[src/rtl/l2_arbiter.sv]
// Arbitrates icache and dcache block transfers onto a single L2 port.
// Alternates ownership on ties and keeps one idle cycle between consecutive bursts.
module l2_arbiter #(
    parameter int ADDR_W          = 32,
    parameter int DATA_W          = 32,
    parameter int WORDS_PER_BLOCK = 4
) (
    input  logic              clk,
    input  logic              reset,
    input  logic              ic_req,
    input  logic [ADDR_W-1:0] ic_addr,
    output logic              ic_gnt,
    output logic              ic_ack,
    output logic              ic_done,
    output logic [DATA_W-1:0] ic_rdata,
    input  logic              dc_req,
    input  logic              dc_we,
    input  logic [ADDR_W-1:0] dc_addr,
    input  logic [DATA_W-1:0] dc_wdata,
    output logic              dc_gnt,
    output logic              dc_ack,
    output logic              dc_done,
    output logic [DATA_W-1:0] dc_rdata,
    output logic              l2_req,
    output logic              l2_we,
    output logic [ADDR_W-1:0] l2_addr,
    output logic [DATA_W-1:0] l2_wdata,
    input  logic              l2_ack,
    input  logic [DATA_W-1:0] l2_rdata
);

    localparam int CNT_W = $clog2(WORDS_PER_BLOCK);
    localparam logic [CNT_W-1:0] LAST_BEAT = CNT_W'(WORDS_PER_BLOCK - 1);

    typedef enum logic [1:0] {
        IDLE     = 2'd0,
        IC_BURST = 2'd1,
        DC_BURST = 2'd2
    } state_t;

    state_t           state, state_nxt;
    logic [CNT_W-1:0] beat, beat_nxt;
    // 1 when dcache owned the most recent burst; a tie goes to the other side.
    logic             last_dc, last_dc_nxt;

    always_ff @(posedge clk) begin
        if (reset) begin
            state   <= IDLE;
            beat    <= '0;
            last_dc <= 1'b0;
        end else begin
            state   <= state_nxt;
            beat    <= beat_nxt;
            last_dc <= last_dc_nxt;
        end
    end

    always_comb begin
        state_nxt   = state;
        beat_nxt    = beat;
        last_dc_nxt = last_dc;
        ic_gnt      = 1'b0;
        ic_ack      = 1'b0;
        ic_done     = 1'b0;
        dc_gnt      = 1'b0;
        dc_ack      = 1'b0;
        dc_done     = 1'b0;
        l2_req      = 1'b0;
        l2_we       = 1'b0;
        l2_addr     = '0;
        l2_wdata    = '0;

        case (state)
            IDLE: begin
                beat_nxt = '0;
                if (ic_req && dc_req) begin
                    state_nxt = last_dc ? IC_BURST : DC_BURST;
                end else if (dc_req) begin
                    state_nxt = DC_BURST;
                end else if (ic_req) begin
                    state_nxt = IC_BURST;
                end
            end
            IC_BURST: begin
                ic_gnt  = 1'b1;
                l2_req  = ic_req;
                l2_addr = ic_addr;
                ic_ack  = l2_ack;
                ic_done = l2_ack && (beat == LAST_BEAT);
                // Completion and abort both release the port the same way.
                if (ic_done || !ic_req) begin
                    state_nxt   = IDLE;
                    beat_nxt    = '0;
                    last_dc_nxt = 1'b0;
                end else if (l2_ack) begin
                    beat_nxt = beat + CNT_W'(1);
                end
            end
            DC_BURST: begin
                dc_gnt   = 1'b1;
                l2_req   = dc_req;
                l2_we    = dc_we;
                l2_addr  = dc_addr;
                l2_wdata = dc_wdata;
                dc_ack   = l2_ack;
                dc_done  = l2_ack && (beat == LAST_BEAT);
                if (dc_done || !dc_req) begin
                    state_nxt   = IDLE;
                    beat_nxt    = '0;
                    last_dc_nxt = 1'b1;
                end else if (l2_ack) begin
                    beat_nxt = beat + CNT_W'(1);
                end
            end
            default: begin
                state_nxt = IDLE;
                beat_nxt  = '0;
            end
        endcase
    end

    assign ic_rdata = l2_rdata;
    assign dc_rdata = l2_rdata;

endmodule

[config.mk]
export PLATFORM = asap7
export DESIGN_NAME = l2_arbiter
export DESIGN_NICKNAME = d
export VERILOG_FILES = /design/src/rtl/l2_arbiter.sv
export SDC_FILE = /design/constraint.sdc
export NUM_CORES = 1
export LEC_CHECK = 0
export BUFFER_PORTS_ARGS = -buffer_cell BUFx2_ASAP7_75t_R
export CAP_MARGIN = 20
export CORE_UTILIZATION = 30
export CORNER = WC
export CTS_BUF_LIST = BUFx8_ASAP7_75t_R
export DETAILED_ROUTE_END_ITERATION = 6
export GPL_ROUTABILITY_DRIVEN = 0
export PLACE_DENSITY = 0.93
export SYNTH_ARGS = -nofsm -noshare
export SYNTH_HDL_FRONTEND = slang
export SYNTH_SLANG_ARGS = --single-unit
[constraint.sdc]
# times in ps, capacitances in fF
create_clock -name clk -period 715 [get_ports clk]
set_input_delay 71.5 -clock clk [delete_from_list [all_inputs] [get_ports clk]]
set_output_delay 71.5 -clock clk [all_outputs]
set_load 2 [all_outputs]
[asap7_excerpts/config.mk]
# From asap7/config.mk (excerpt)
# A value set with ?= is a default, which the design's own settings replace.
export DONT_USE_CELLS          = *x1p*_ASAP7* *xp*_ASAP7*
export DONT_USE_CELLS          += SDF* ICG*
export PLACE_DENSITY ?= 0.60
export MIN_ROUTING_LAYER       ?= M2
export MIN_CLK_ROUTING_LAYER   ?= M4
export MAX_ROUTING_LAYER       ?= M7
[asap7_excerpts/tech.lef]
# From asap7/lef/asap7_tech_1x_201209.lef (excerpt)
LAYER M1
  TYPE ROUTING ;
  DIRECTION VERTICAL ;
  PITCH 0.036 ;
  WIDTH 0.018 ;
END M1
LAYER M2
  TYPE ROUTING ;
  DIRECTION HORIZONTAL ;
  WIDTH 0.018 ;
  PITCH 0.045 0.036 ;
END M2
LAYER M3
  TYPE ROUTING ;
  DIRECTION VERTICAL ;
  PITCH 0.036 ;
  WIDTH 0.018 ;
END M3
LAYER M4
  TYPE ROUTING ;
  DIRECTION HORIZONTAL ;
  PITCH 0.048 ;
  WIDTH 0.024 ;
END M4
LAYER M5
  TYPE ROUTING ;
  DIRECTION VERTICAL ;
  PITCH 0.048 ;
  WIDTH 0.024 ;
END M5
LAYER M6
  TYPE ROUTING ;
  DIRECTION HORIZONTAL ;
  PITCH 0.064 ;
  WIDTH 0.032 ;
END M6
LAYER M7
  TYPE ROUTING ;
  DIRECTION VERTICAL ;
  PITCH 0.064 ;
  WIDTH 0.032 ;
  TYPE ROUTING ;
  DIRECTION VERTICAL ;
END M7
# From asap7/lef/asap7sc7p5t_28_R_1x_220121a.lef (excerpt)
SITE asap7sc7p5t
  CLASS CORE ;
  SIZE 0.054 BY 0.270 ;
END asap7sc7p5t
[asap7_excerpts/setRC.tcl]
# From asap7/setRC.tcl (excerpt)
# kohm/um and fF/um, for estimates until the routed wires are extracted.
set_layer_rc -layer M2 -resistance 4.62311E-02 -capacitance 1.84542E-01
set_layer_rc -layer M3 -resistance 3.63251E-02 -capacitance 1.53955E-01
set_layer_rc -layer M4 -resistance 2.03083E-02 -capacitance 1.89434E-01
set_layer_rc -layer M5 -resistance 1.93005E-02 -capacitance 1.71593E-01
set_layer_rc -layer M6 -resistance 1.18619E-02 -capacitance 1.76146E-01
set_layer_rc -layer M7 -resistance 1.25311E-02 -capacitance 1.47030E-01
set_wire_rc -signal -resistance 3.23151E-02 -capacitance 1.73323E-01
set_wire_rc -clock -resistance 5.13971E-02 -capacitance 1.44549E-01
[asap7_excerpts/cells.lib]
/* An excerpt, not the whole library; the values are those that the flow read. It holds, for a
   selection of cell families, the type with the most instances after synthesis (run 1). It also
   covers part of the worst setup path after synthesis (run 1). Delay tables are given for some arcs
   of that path, cut to the rows and columns near its slews and loads. Of an arc's conditions, only
   those that set its delay on the path are kept. Further tables are examples, with their first few
   index points only. Units and nominal conditions, the same in each file, are given once. Other
   cells, attributes and tables are omitted. */
/* asap7/lib/NLDM/asap7sc7p5t_AO_RVT_SS_nldm_211120.lib.gz */
library (asap7sc7p5t_AO_RVT_SS_nldm_211120) {
  delay_model : table_lookup;
  capacitive_load_unit (1,ff);
  leakage_power_unit : "1pW";
  time_unit : "1ps";
  voltage_unit : "1V";
  input_threshold_pct_fall : 50;
  input_threshold_pct_rise : 50;
  nom_temperature : 100;
  nom_voltage : 0.63;
  output_threshold_pct_fall : 50;
  output_threshold_pct_rise : 50;
  slew_lower_threshold_pct_fall : 10;
  slew_lower_threshold_pct_rise : 10;
  slew_upper_threshold_pct_fall : 90;
  slew_upper_threshold_pct_rise : 90;
  operating_conditions (PVT_0P63V_100C) {
    process : 1;
    temperature : 100;
    voltage : 0.63;
  }
  lu_table_template (delay_template_7x7_x1) {
    variable_1 : input_net_transition;
    variable_2 : total_output_net_capacitance;
  }
  power_lut_template (power_template_7x7_x1) {
    variable_1 : input_transition_time;
    variable_2 : total_output_net_capacitance;
  }
  cell (AO22x1_ASAP7_75t_R) {
    area : 0.13122;
    leakage_power () {
      value : 1510.12;
    }
    pin (Y) {
      direction : output;
      function : "(A1 * A2) + (B1 * B2)";
      max_capacitance : 46.08;
      timing () {
        related_pin : "A2";
        timing_sense : positive_unate;
        timing_type : combinational;
        when : "(A1 * !B1 * B2)";
        cell_rise (delay_template_7x7_x1) {
          index_1 ("20, 40, 80, 160");
          index_2 ("1.44, 2.88");
          values ( \
            "41.5199, 51.5977", \
            "48.0296, 58.098", \
            "58.537, 68.7619", \
            "73.2224, 83.6239" \
          );
        }
      }
      internal_power () {
        related_pin : "B2";
        when : "(!A1 * !A2 * B1)";
        rise_power (power_template_7x7_x1) {
          index_1 ("5, 10");
          index_2 ("0.72, 1.44, 2.88");
          values ( \
            "0.0840457, 0.0871808, 0.0898947", \
            "0.0824583, 0.0854014, 0.0881593" \
          );
        }
      }
    }
    pin (A1) {
      direction : input;
      capacitance : 0.347415;
    }
    pin (A2) {
      direction : input;
      capacitance : 0.380679;
    }
    pin (B1) {
      direction : input;
      capacitance : 0.36981;
    }
    pin (B2) {
      direction : input;
      capacitance : 0.395381;
    }
  }
}
/* asap7/lib/NLDM/asap7sc7p5t_INVBUF_RVT_SS_nldm_220122.lib.gz */
library (asap7sc7p5t_INVBUF_RVT_SS_nldm_211120) {
  lu_table_template (delay_template_7x7_x1) {
    variable_1 : input_net_transition;
    variable_2 : total_output_net_capacitance;
  }
  power_lut_template (power_template_7x7_x1) {
    variable_1 : input_transition_time;
    variable_2 : total_output_net_capacitance;
  }
  cell (BUFx2_ASAP7_75t_R) {
    area : 0.0729;
    leakage_power () {
      value : 1885.9;
    }
    pin (Y) {
      direction : output;
      function : "A";
      max_capacitance : 92.16;
      internal_power () {
        related_pin : "A";
        rise_power (power_template_7x7_x1) {
          index_1 ("5, 10");
          index_2 ("1.44, 2.88");
          values ( \
            "0.136934, 0.143171", \
            "0.135041, 0.141069" \
          );
        }
      }
    }
    pin (A) {
      direction : input;
      capacitance : 0.5065;
    }
  }
  cell (BUFx6f_ASAP7_75t_R) {
    area : 0.1458;
    pin (Y) {
      direction : output;
      function : "A";
      max_capacitance : 184.32;
      timing () {
        related_pin : "A";
        timing_sense : positive_unate;
        timing_type : combinational;
        cell_fall (delay_template_7x7_x1) {
          index_1 ("20, 40, 80");
          index_2 ("2.88, 5.76");
          values ( \
            "28.8082, 32.1925", \
            "35.6888, 39.0962", \
            "45.8207, 49.4843" \
          );
        }
      }
    }
    pin (A) {
      direction : input;
      capacitance : 1.11924;
    }
  }
  cell (INVx1_ASAP7_75t_R) {
    area : 0.04374;
    leakage_power () {
      value : 707.158;
    }
    pin (Y) {
      direction : output;
      function : "!A";
      max_capacitance : 46.08;
    }
    pin (A) {
      direction : input;
      capacitance : 0.578766;
    }
  }
  cell (INVx4_ASAP7_75t_R) {
    area : 0.08748;
    pin (Y) {
      direction : output;
      function : "!A";
      max_capacitance : 184.32;
      timing () {
        related_pin : "A";
        timing_sense : negative_unate;
        timing_type : combinational;
        cell_rise (delay_template_7x7_x1) {
          index_1 ("5, 10, 20, 40");
          index_2 ("2.88, 5.76, 11.52");
          values ( \
            "9.30112, 14.0842, 23.317", \
            "11.1185, 15.8046, 25.1258", \
            "14.5135, 19.4828, 28.7898", \
            "19.2144, 26.0585, 36.3191" \
          );
        }
      }
    }
    pin (A) {
      direction : input;
      capacitance : 2.17094;
    }
  }
}
/* asap7/lib/NLDM/asap7sc7p5t_SEQ_RVT_SS_nldm_220123.lib */
library (asap7sc7p5t_SEQ_RVT_SS_nldm_220123) {
  lu_table_template (delay_template_7x7) {
    variable_1 : input_net_transition;
    variable_2 : total_output_net_capacitance;
  }
  cell (DFFHQNx1_ASAP7_75t_R) {
    area : 0.2916;
    pin (QN) {
      direction : output;
      function : "IQN";
      max_capacitance : 46.08;
      timing () {
        related_pin : "CLK";
        timing_sense : non_unate;
        timing_type : rising_edge;
        cell_fall (delay_template_7x7) {
          index_1 ("5, 10");
          index_2 ("0.72, 1.44, 2.88");
          values ( \
            "68.9433, 77.2515, 90.3294", \
            "70.7562, 79.0601, 92.1511" \
          );
        }
      }
    }
    pin (CLK) {
      direction : input;
      capacitance : 0.446638;
    }
    pin (D) {
      direction : input;
      capacitance : 0.524726;
    }
    ff (IQN,IQNN) {
      clocked_on : "CLK";
      next_state : "!D";
    }
  }
}
/* asap7/lib/NLDM/asap7sc7p5t_SIMPLE_RVT_SS_nldm_211120.lib.gz */
library (asap7sc7p5t_SIMPLE_RVT_SS_nldm_211120) {
  lu_table_template (delay_template_7x7_x1) {
    variable_1 : input_net_transition;
    variable_2 : total_output_net_capacitance;
  }
  cell (AND2x4_ASAP7_75t_R) {
    area : 0.1458;
    pin (Y) {
      direction : output;
      function : "(A * B)";
      max_capacitance : 184.32;
      timing () {
        related_pin : "A";
        timing_sense : positive_unate;
        timing_type : combinational;
        cell_rise (delay_template_7x7_x1) {
          index_1 ("20, 40");
          index_2 ("2.88, 5.76");
          values ( \
            "31.4045, 37.017", \
            "36.2145, 41.8296" \
          );
        }
      }
    }
    pin (A) {
      direction : input;
      capacitance : 0.952813;
    }
    pin (B) {
      direction : input;
      capacitance : 0.914873;
    }
  }
  cell (AND3x1_ASAP7_75t_R) {
    area : 0.08748;
    leakage_power () {
      value : 1507.8;
    }
    pin (Y) {
      direction : output;
      function : "(A * B * C)";
      max_capacitance : 46.08;
    }
    pin (A) {
      direction : input;
      capacitance : 0.548668;
    }
    pin (B) {
      direction : input;
      capacitance : 0.511133;
    }
    pin (C) {
      direction : input;
      capacitance : 0.510343;
    }
  }
}
=== Cells and area after synthesis (run 1), for the excerpt's cell types ===
{| class="wikitable"
|+ Cells by type
! library cell !! count !! area of all instances (µm²)
|-
| BUFx2 || 77 || 5.613
|-
| AND3x1 || 37 || 3.237
|-
| AO22x1 || 32 || 4.199
|-
| INVx1 || 6 || 0.262
|-
| DFFHQNx1 || 5 || 1.458
|-
| BUFx6f || 2 || 0.292
|-
| AND2x4 || 1 || 0.146
|-
| INVx4 || 1 || 0.087
|-
| types not in the excerpt (15) || 19 || 2.100
|-
| all cells || 180 || 17.394
|}

=== Worst setup path after synthesis (run 1), arc by arc ===
Ideal clock, no wire load.

* Path kind: register to output
* Clock arrival at the launching flip-flop: 0.0 ps

{| class="wikitable"
|+ Arc by arc
! library cell !! arc !! edge in and out !! input slew (ps) !! fanout !! load capacitance (fF) !! cell delay (ps)
|-
| DFFHQNx1 || CLK -> QN || rise -> fall || 0.0 || 1 || 1.12 || 71.7
|-
| BUFx6f || A -> Y || fall -> fall || 35.8 || 8 || 5.55 || 37.4
|-
| INVx4 || A -> Y || fall -> rise || 17.2 || 8 || 4.66 || 16.6
|-
| AND2x4 || A -> Y || rise -> rise || 21.1 || 9 || 3.93 || 33.7
|-
| BUFx2 || A -> Y || rise -> rise || 22.5 || 10 || 5.47 || 44.7
|-
| AO22x1 || A2 -> Y || rise -> rise || 44.3 || 1 || 2.00 || 53.1
|}

* Data arrival time: 257.3 ps
* Data required time: 643.5 ps
* Path slack: 386.2 ps

==> run metrics, run 1 <==
status=finished, final reports clean; Clk Latency, worst-skew pair=58 ps; DRC=0; WP data required=644 ps; cell area power density=2070 nW/um2; iteration count of the initial detailed-routing pass=3; die area=92.4 um2; H-tree Lvls=1; final hold viol count=0; minimum clock period=508 ps; dominant cell type by area after synthesis=BUFx2; Core ar.=55.1 um2; Root Driver=BUFx8; Clock transition at path regs=14 ps; Crit path largest cell delay=138 ps; Avg Vias per Cell=6.36; Antenna Cells=0; yosys warns=1; CP Data Arrival Time=437 ps; largest net degree at the start of global routing=37; initial core utilization=0.316; synth cell count leaders=BUFx2, AND3x1, AO22x1; Placement Rows=27; Synth Instances=180; Worst-Margin Slew=148 ps; crit end category=primary output; Final Core Density=0.478; sequential element share of the synthesized area=0.0838; CP max stage cell=DFFHQNx2; first-pass GRT wire length=986 um; top-count cell post-synth=BUFx2; final setup fails=0; post-synthesis cell area=17.4 um2; Syn Nets=314; startpoint type of the worst setup path=flip-flop; CTS Buf Count=3; Final period util=0.711; Most used DFF post-synth=DFFHQNx1; unrepaired setup endpoints after global routing=no; synth unique cells=23; clock skew=0.814 ps; Yosys reg bits=5; CP cell instances=INVx1 -> AND2x2 -> AO22x1 -> BUFx2; GR Overflow Total=0; pins over their slew limit=0; design area=26.3 um2; fmax=1970 MHz; IO Count=270; vias in the first global route=2045; number of max-cap violations=0; M3 routed WL=271 um; Mean Syn Cell Area=0.0966 um2; post-synth top area share=0.323; DR WL M4=109 um; Layout area overhead=51.4%; I/O Buffers=173; Worst slew margin=0.539; Die W=9.61 um; Routed Antenna Nets=0; # clock sinks=5; routed vias=2119; hpwl dp=582 um; setup tns final=0 ps; drt total wl=692 um; gr usage total=0.0834; min-delay worst type=in2reg; largest fanout on the critical path=35; critical path type=reg2out; # nets final=414; Wirelength per Cell=2.08 um; placed cells=329; DR iter-0 viols=63; layout cell share with drive strength beyond 1=0.677; number of setup buffers added after CTS=0; worst ir drop on vdd=0.746 mV; M2 Routed Length=185 um; synth top area cells=BUFx2, AO22x1, AND3x1, DFFHQNx1, AND2x2; asr flop ratio synth=0; CTS tree=done; die height=9.61 um; Clock Tree Buf Depth=2; Pleak=364 nW; post-cts sizing count=0; cts hold-fix bufs=0; fin cells=333; highest routed layer=M6; Post-DP Area=25.8 um2
[power breakdown]
| group | internal, mW | switching [mW] |
|---|---|---|
| combinational | 0.0170 | 0.0144 |
| clock | 0.0113 | 0.00302 |
| sequential | 0.00729 | 0.00111 |
| total | 0.0356 | 0.0185 |
[path summary, 6_finish.rpt]
kind                               start          end  slack [ps]  depth (start not counted)
worst min-delay path               reset      last_dc          29                          2
worst min register to register   beat[1]      beat[1]         102                          2
worst max register to register  state[0]      beat[1]         304                          4
worst max-delay path            state[0]  l2_addr[13]         207                          4
[layout make-up]
type / instances / area, um2
clock buffers: 3 / 0.525
clock inverters: 1 / 0.0437
fillers: 308 / 28.8
inverters: 7 / 0.350
multi-input cells: 89 / 9.68
flip-flops and latches: 5 / 1.47
well taps: 54 / 1.57
repair buffers: 174 / 12.7
[registers in the layout, summed over array words and instances, names as in the netlist]
register	cells
state	2
last_dc	1
beat	2
[cells by family (layout without fill, tap and decap cells)]
logic type / Yosys count / count (layout) / synth area share
flops: 5 / 5 / 0.0838
simple gates: 48 / 48 / 0.249
xor+xnor: 1 / 1 / 0.00922
buf+inv: 86 / 185 / 0.360
compound gates: 40 / 40 / 0.298
[metal layers]
metal / GRT usage / up-vias
M1: - / 775
M2: 0.137 / 917
M3: 0.154 / 213
M4: 0.0484 / 181
M5: 0.0619 / 33
M6: 0.0213 / 0
M7: 0 / -
[critical path, delay by kind of cell, from the launching register on]
| kind | cells | cell delay (ps) |
|---|---|---|
| compound gates | 1 | 55 |
| buf+inv | 2 | 82 |
| simple gates | 1 | 97 |
| flops | 1 | 138 |
[cell usage in the layout, fill, tap and decap left out, types with 3 or more instances in the layout]
cell type / instances
BUFx8: 3
BUFx2: 174
AND3x1: 37
AND2x2: 5
INVx1: 7
AO22x1: 32
DFFHQNx1: 4
[metrics by stage]
stage | hold WS, ps | total power [mW] | setup slack, ps
floorplan | 62.8 | 0.0328 | 386
global placement | 90.2 | 0.0399 | 279
detailed placement | 90.7 | 0.0404 | 267
CTS | 28.7 | 0.0548 | 202
global route | 29.6 | 0.0565 | 187
finish | 28.6 | 0.0544 | 207
No activity file was read; power rests on OpenSTA's default activity.
==> run 2: changes to the inputs <==
CORE_UTILIZATION = 28   (was 30)
PLACE_DENSITY = 0.88   (was 0.93)
clock period = 500 ps   (was 715 ps; I/O delays follow)
==> run metrics, run 2 (synthesis gave the netlist of run 1 again) <==
minimum clock period=452 ps; first-pass GRT wire length=999 um; largest fanout on the critical path=34; Avg Vias per Cell=6.48; largest net degree at the start of global routing=38; WP data required=450 ps; status=finished, final reports clean; DR iter-0 viols=56; fmax=2210 MHz; H-tree Lvls=1; Clk Latency, worst-skew pair=58 ps; hpwl dp=585 um; die area=97.6 um2; min-delay worst type=in2reg; gr usage total=0.0793; r2r startpoint=state[0]; Worst slew margin=0.422; unrepaired setup endpoints after global routing=no; # nets final=415; fin worst setup slack=48.2 ps; worst r2r path cells=4; setup tns final=0 ps; design area=26.5 um2; M2 Routed Length=196 um; layout cell share with drive strength beyond 1=0.682; CP Capture Point=l2_wdata[2]; die height=9.88 um; Clock transition at path regs=14 ps; startpoint type of the worst setup path=flip-flop; cell area power density=2960 nW/um2; flop2flop setup slack=135 ps; Reg area=1.47 um2; Root Driver=BUFx8; Antenna Cells=0; M3 routed WL=264 um; number of setup buffers added after CTS=0; # clock sinks=5; Post-DP Area=25.9 um2; most common cell after layout, fill and taps aside=BUFx2; worst ir drop on vdd=0.510 mV; final setup fails=0; Pleak=366 nW; iteration count of the initial detailed-routing pass=4; vias in the first global route=1993; crit end category=primary output; drt total wl=696 um; CTS tree=done; Place WS=117 ps; final hold viol count=0; clock skew=1.23 ps; I/O Buffers=173; Critical R2R Capture=state[1]; post-cts sizing count=0; Filler cells=283; Clock Tree Buf Depth=2; Worst-Margin Slew=185 ps; Routed Antenna Nets=0; Core ar.=59.2 um2; initial core utilization=0.294; critical path type=reg2out; routed vias=2177; Die W=9.88 um; CP Data Arrival Time=402 ps; CTS Buf Count=3; Wirelength per Cell=2.07 um; DRC=0; GR Overflow Total=0; Placement Rows=28; Multi-input gate area=9.68 um2; Layout area overhead=52.2%; number of max-cap violations=0; IO Count=270; pins over their slew limit=0; DR WL M4=93 um; cts hold-fix bufs=0; crit path from=state[1]; Final period util=0.904; most frequent cells in the layout=BUFx2, AND3x1, AO22x1; biggest regs=beat x2, state x2, last_dc x1; WHS=6.99 ps
[run 2: cell types whose count changed in the layout (fill, tap and decap cells not counted)]
cell / change
BUFx2: +1
INVx1: -1
INVx2: +1
[run 2: final cells by class]
| class | count | share of cell area |
|---|---|---|
| flip-flops and latches | 5 | 0.0556 |
| well taps | 56 | 0.0617 |
| clock inverters | 1 | 0.00220 |
| repair buffers | 175 | 0.482 |
| multi-input cells | 89 | 0.366 |
| clock buffers | 3 | 0.0198 |
| inverters | 7 | 0.0132 |
[run 2: worst max-delay path, cell delays in order (launching register included)]
cell and delay (ps):
DFFHQNx1 116, INVx4 22, BUFx2 95, AND3x1 65, BUFx2 34
[run 2: per-layer routing]
metal | GRT usage | part of all wire
M4 | 0.0335 | 0.13
M7 | 0 | 0
M5 | 0.0801 | 0.18
M3 | 0.132 | 0.38
M6 | 0.0207 | 0.024
M2 | 0.140 | 0.28
[run 2: metrics by stage]
step / total power, mW / util / cells
6_report: 0.0784 / 0.447 / 336
5_1_grt: 0.0815 / 0.447 / 336
4_1_cts: 0.0789 / 0.447 / 336
3_5_place_dp: 0.0578 / 0.437 / 332
3_3_place_gp: 0.0575 / 0.437 / 332
2_1_floorplan: 0.0469 / - / 180
[run 2: worst min-delay path by stage]
stage,startpoint,endpoint,slack (ps),depth (start not counted)
2_1_floorplan,reset,last_dc,41,1
3_3_place_gp,reset,last_dc,69,2
3_5_place_dp,reset,last_dc,69,2
4_1_cts,reset,last_dc,8,2
5_1_grt,reset,last_dc,7,2
6_report,reset,last_dc,7,2
[run 2: power breakdown]
| group | internal [mW] | switching, mW | total, mW |
|---|---|---|---|
| logic | 0.0246 | 0.0211 | 0.0460 |
| registers | 0.0104 | 0.000947 | 0.0114 |
| clock network | 0.0162 | 0.00469 | 0.0209 |
==> run 3: changes to the inputs <==
CTS_BUF_LIST = BUFx4_ASAP7_75t_R   (was BUFx8_ASAP7_75t_R)
==> run metrics, run 3 (synthesis gave the netlist of run 1 again) <==
status=finished, final reports clean; r2r startpoint=state[0]; CP cell instances=INVx4 -> BUFx2 -> AND3x1 -> BUFx2; largest net degree at the start of global routing=38; Final period util=0.917; Sw Pwr=26.1 uW; first-pass GRT wire length=1.00 mm; placed cells=332; pins over their slew limit=0; most common cell after layout, fill and taps aside=BUFx2; most used cell along the critical path=BUFx2; Antenna Cells=0; Clk network pwr share=0.183; Root Driver=BUFx4; flop2flop setup slack=136 ps; fin cells=337; Crit path largest cell delay=117 ps; minimum clock period=458 ps; GR Overflow Total=0; drt total wl=688 um; critical path type=reg2out; iteration count of the initial detailed-routing pass=4; Avg Vias per Cell=6.34; Comb power frac=0.656; H-tree Lvls=1; DRC=0; # clock sinks=5; IO Count=270; post-cts sizing count=0; Worst-Margin Slew=182 ps; cell area power density=2670 nW/um2; die height=9.88 um; min-delay src=reset; biggest regs=beat x2, state x2, last_dc x1; min-delay worst type=in2reg; layout cell share with drive strength beyond 1=0.683; delay-heaviest family, CP=buffers and inverters; Clk Latency, worst-skew pair=65 ps; fmax=2180 MHz; worst ir drop on vdd=0.435 mV; Worst slew margin=0.432; gr usage total=0.0793; startpoint type of the worst setup path=flip-flop; Buf/Inv on CP=3; Seq pwr share=0.161; Die W=9.88 um; worst r2r path cells=4; vias in the first global route=2003; unrepaired setup endpoints after global routing=no; CP Data Arrival Time=408 ps; Clock Tree Buf Depth=2; Tot Pwr=70.3 uW; largest fanout on the critical path=34; number of max-cap violations=0; setup tns final=0 ps; CP max stage cell=DFFHQNx1; Clock transition at path regs=18 ps; worst hold path endpoint=last_dc; WP data required=450 ps; Critical R2R Capture=state[1]; die area=97.6 um2; crit end category=primary output; CTS tree=done; Pleak=362 nW; final setup fails=0; routed vias=2136; DR iter-0 viols=74; Placement Rows=28; clock skew=1.99 ps; WHS=22.8 ps; Filler cells=285; Hold Crit Depth=3; I/O Buffers=173; CTS Buf Count=3; Routed Antenna Nets=0; Wirelength per Cell=2.04 um; Layout area overhead=51.4%; initial core utilization=0.294; switching share of power=0.372; Core ar.=59.2 um2; # nets final=416; hpwl dp=585 um; most frequent cells in the layout=BUFx2, AND3x1, AO22x1; Internal=43.8 uW; final hold viol count=0
run 3: cell count changes in the layout (fill, tap and decap cells not counted), sizes merged:
cell / previous run / this run
BUF: 178 / 179
run 3: metrics by stage:
stage	util	instance area [um2]	setup slack (ps)
after floorplan	-	17.4	193
after global placement	0.437	25.9	125
after detailed placement	0.437	25.9	117
after CTS	0.444	26.3	44.4
after global routing	0.445	26.3	28.2
final	0.445	26.3	41.7
run 3: layout make-up:
| class | count | area [um2] | area share |
|---|---|---|---|
| clock buffers | 3 | 0.306 | 0.0116 |
| clock inverters | 1 | 0.0583 | 0.00221 |
| inverters | 7 | 0.350 | 0.0133 |
| multi-input cells | 89 | 9.68 | 0.368 |
| flip-flops and latches | 5 | 1.47 | 0.0559 |
| well taps | 56 | 1.63 | 0.0620 |
| repair buffers | 176 | 12.8 | 0.487 |
run 3: worst max-delay path by stage:
| stage | from | endpoint | slack, ps | cells after the start |
|---|---|---|---|---|
| CTS | state[1] | l2_wdata[23] | 44 | 4 |
| global route | state[1] | l2_wdata[24] | 28 | 4 |
| finish | state[1] | l2_wdata[1] | 42 | 4 |
| global placement | state[1] | l2_wdata[3] | 125 | 4 |
| floorplan | state[1] | l2_addr[20] | 193 | 5 |
| detailed placement | state[1] | l2_wdata[23] | 117 | 4 |
run 3: worst reg2reg max path: stages (launching register included):
cell      delay, ps
DFFHQNx2         97
BUFx2            91
OA211x2          96
AO32x1           46
AND2x2           31
run 3: metal layers:
| layer | vias up | share of wire | GRT usage | wire length (um) |
|---|---|---|---|---|
| M1 | 779 | - | - | - |
| M2 | 911 | 0.28 | 0.140 | 191 |
| M4 | 188 | 0.13 | 0.0347 | 92 |
| M3 | 212 | 0.38 | 0.132 | 260 |
| M7 | - | 0 | 0 | 0 |
| M5 | 44 | 0.18 | 0.0788 | 126 |
| M6 | 2 | 0.025 | 0.0207 | 17 |
run 3: power by group through the flow:
stage	combinational, mW	sequential [mW]	clock (mW)
final	0.0461	0.0113	0.0129
after global routing	0.0484	0.0114	0.0136
after CTS	0.0464	0.0114	0.0130
after detailed placement	0.0462	0.0116	0
after global placement	0.0459	0.0116	0
after floorplan	0.0357	0.0111	0
run 3: repair_timing:
action | in CTS | in global routing
setup buffers | 0 | 0
hold endpoints to repair | 0 | 1
hold buffers | 0 | 1
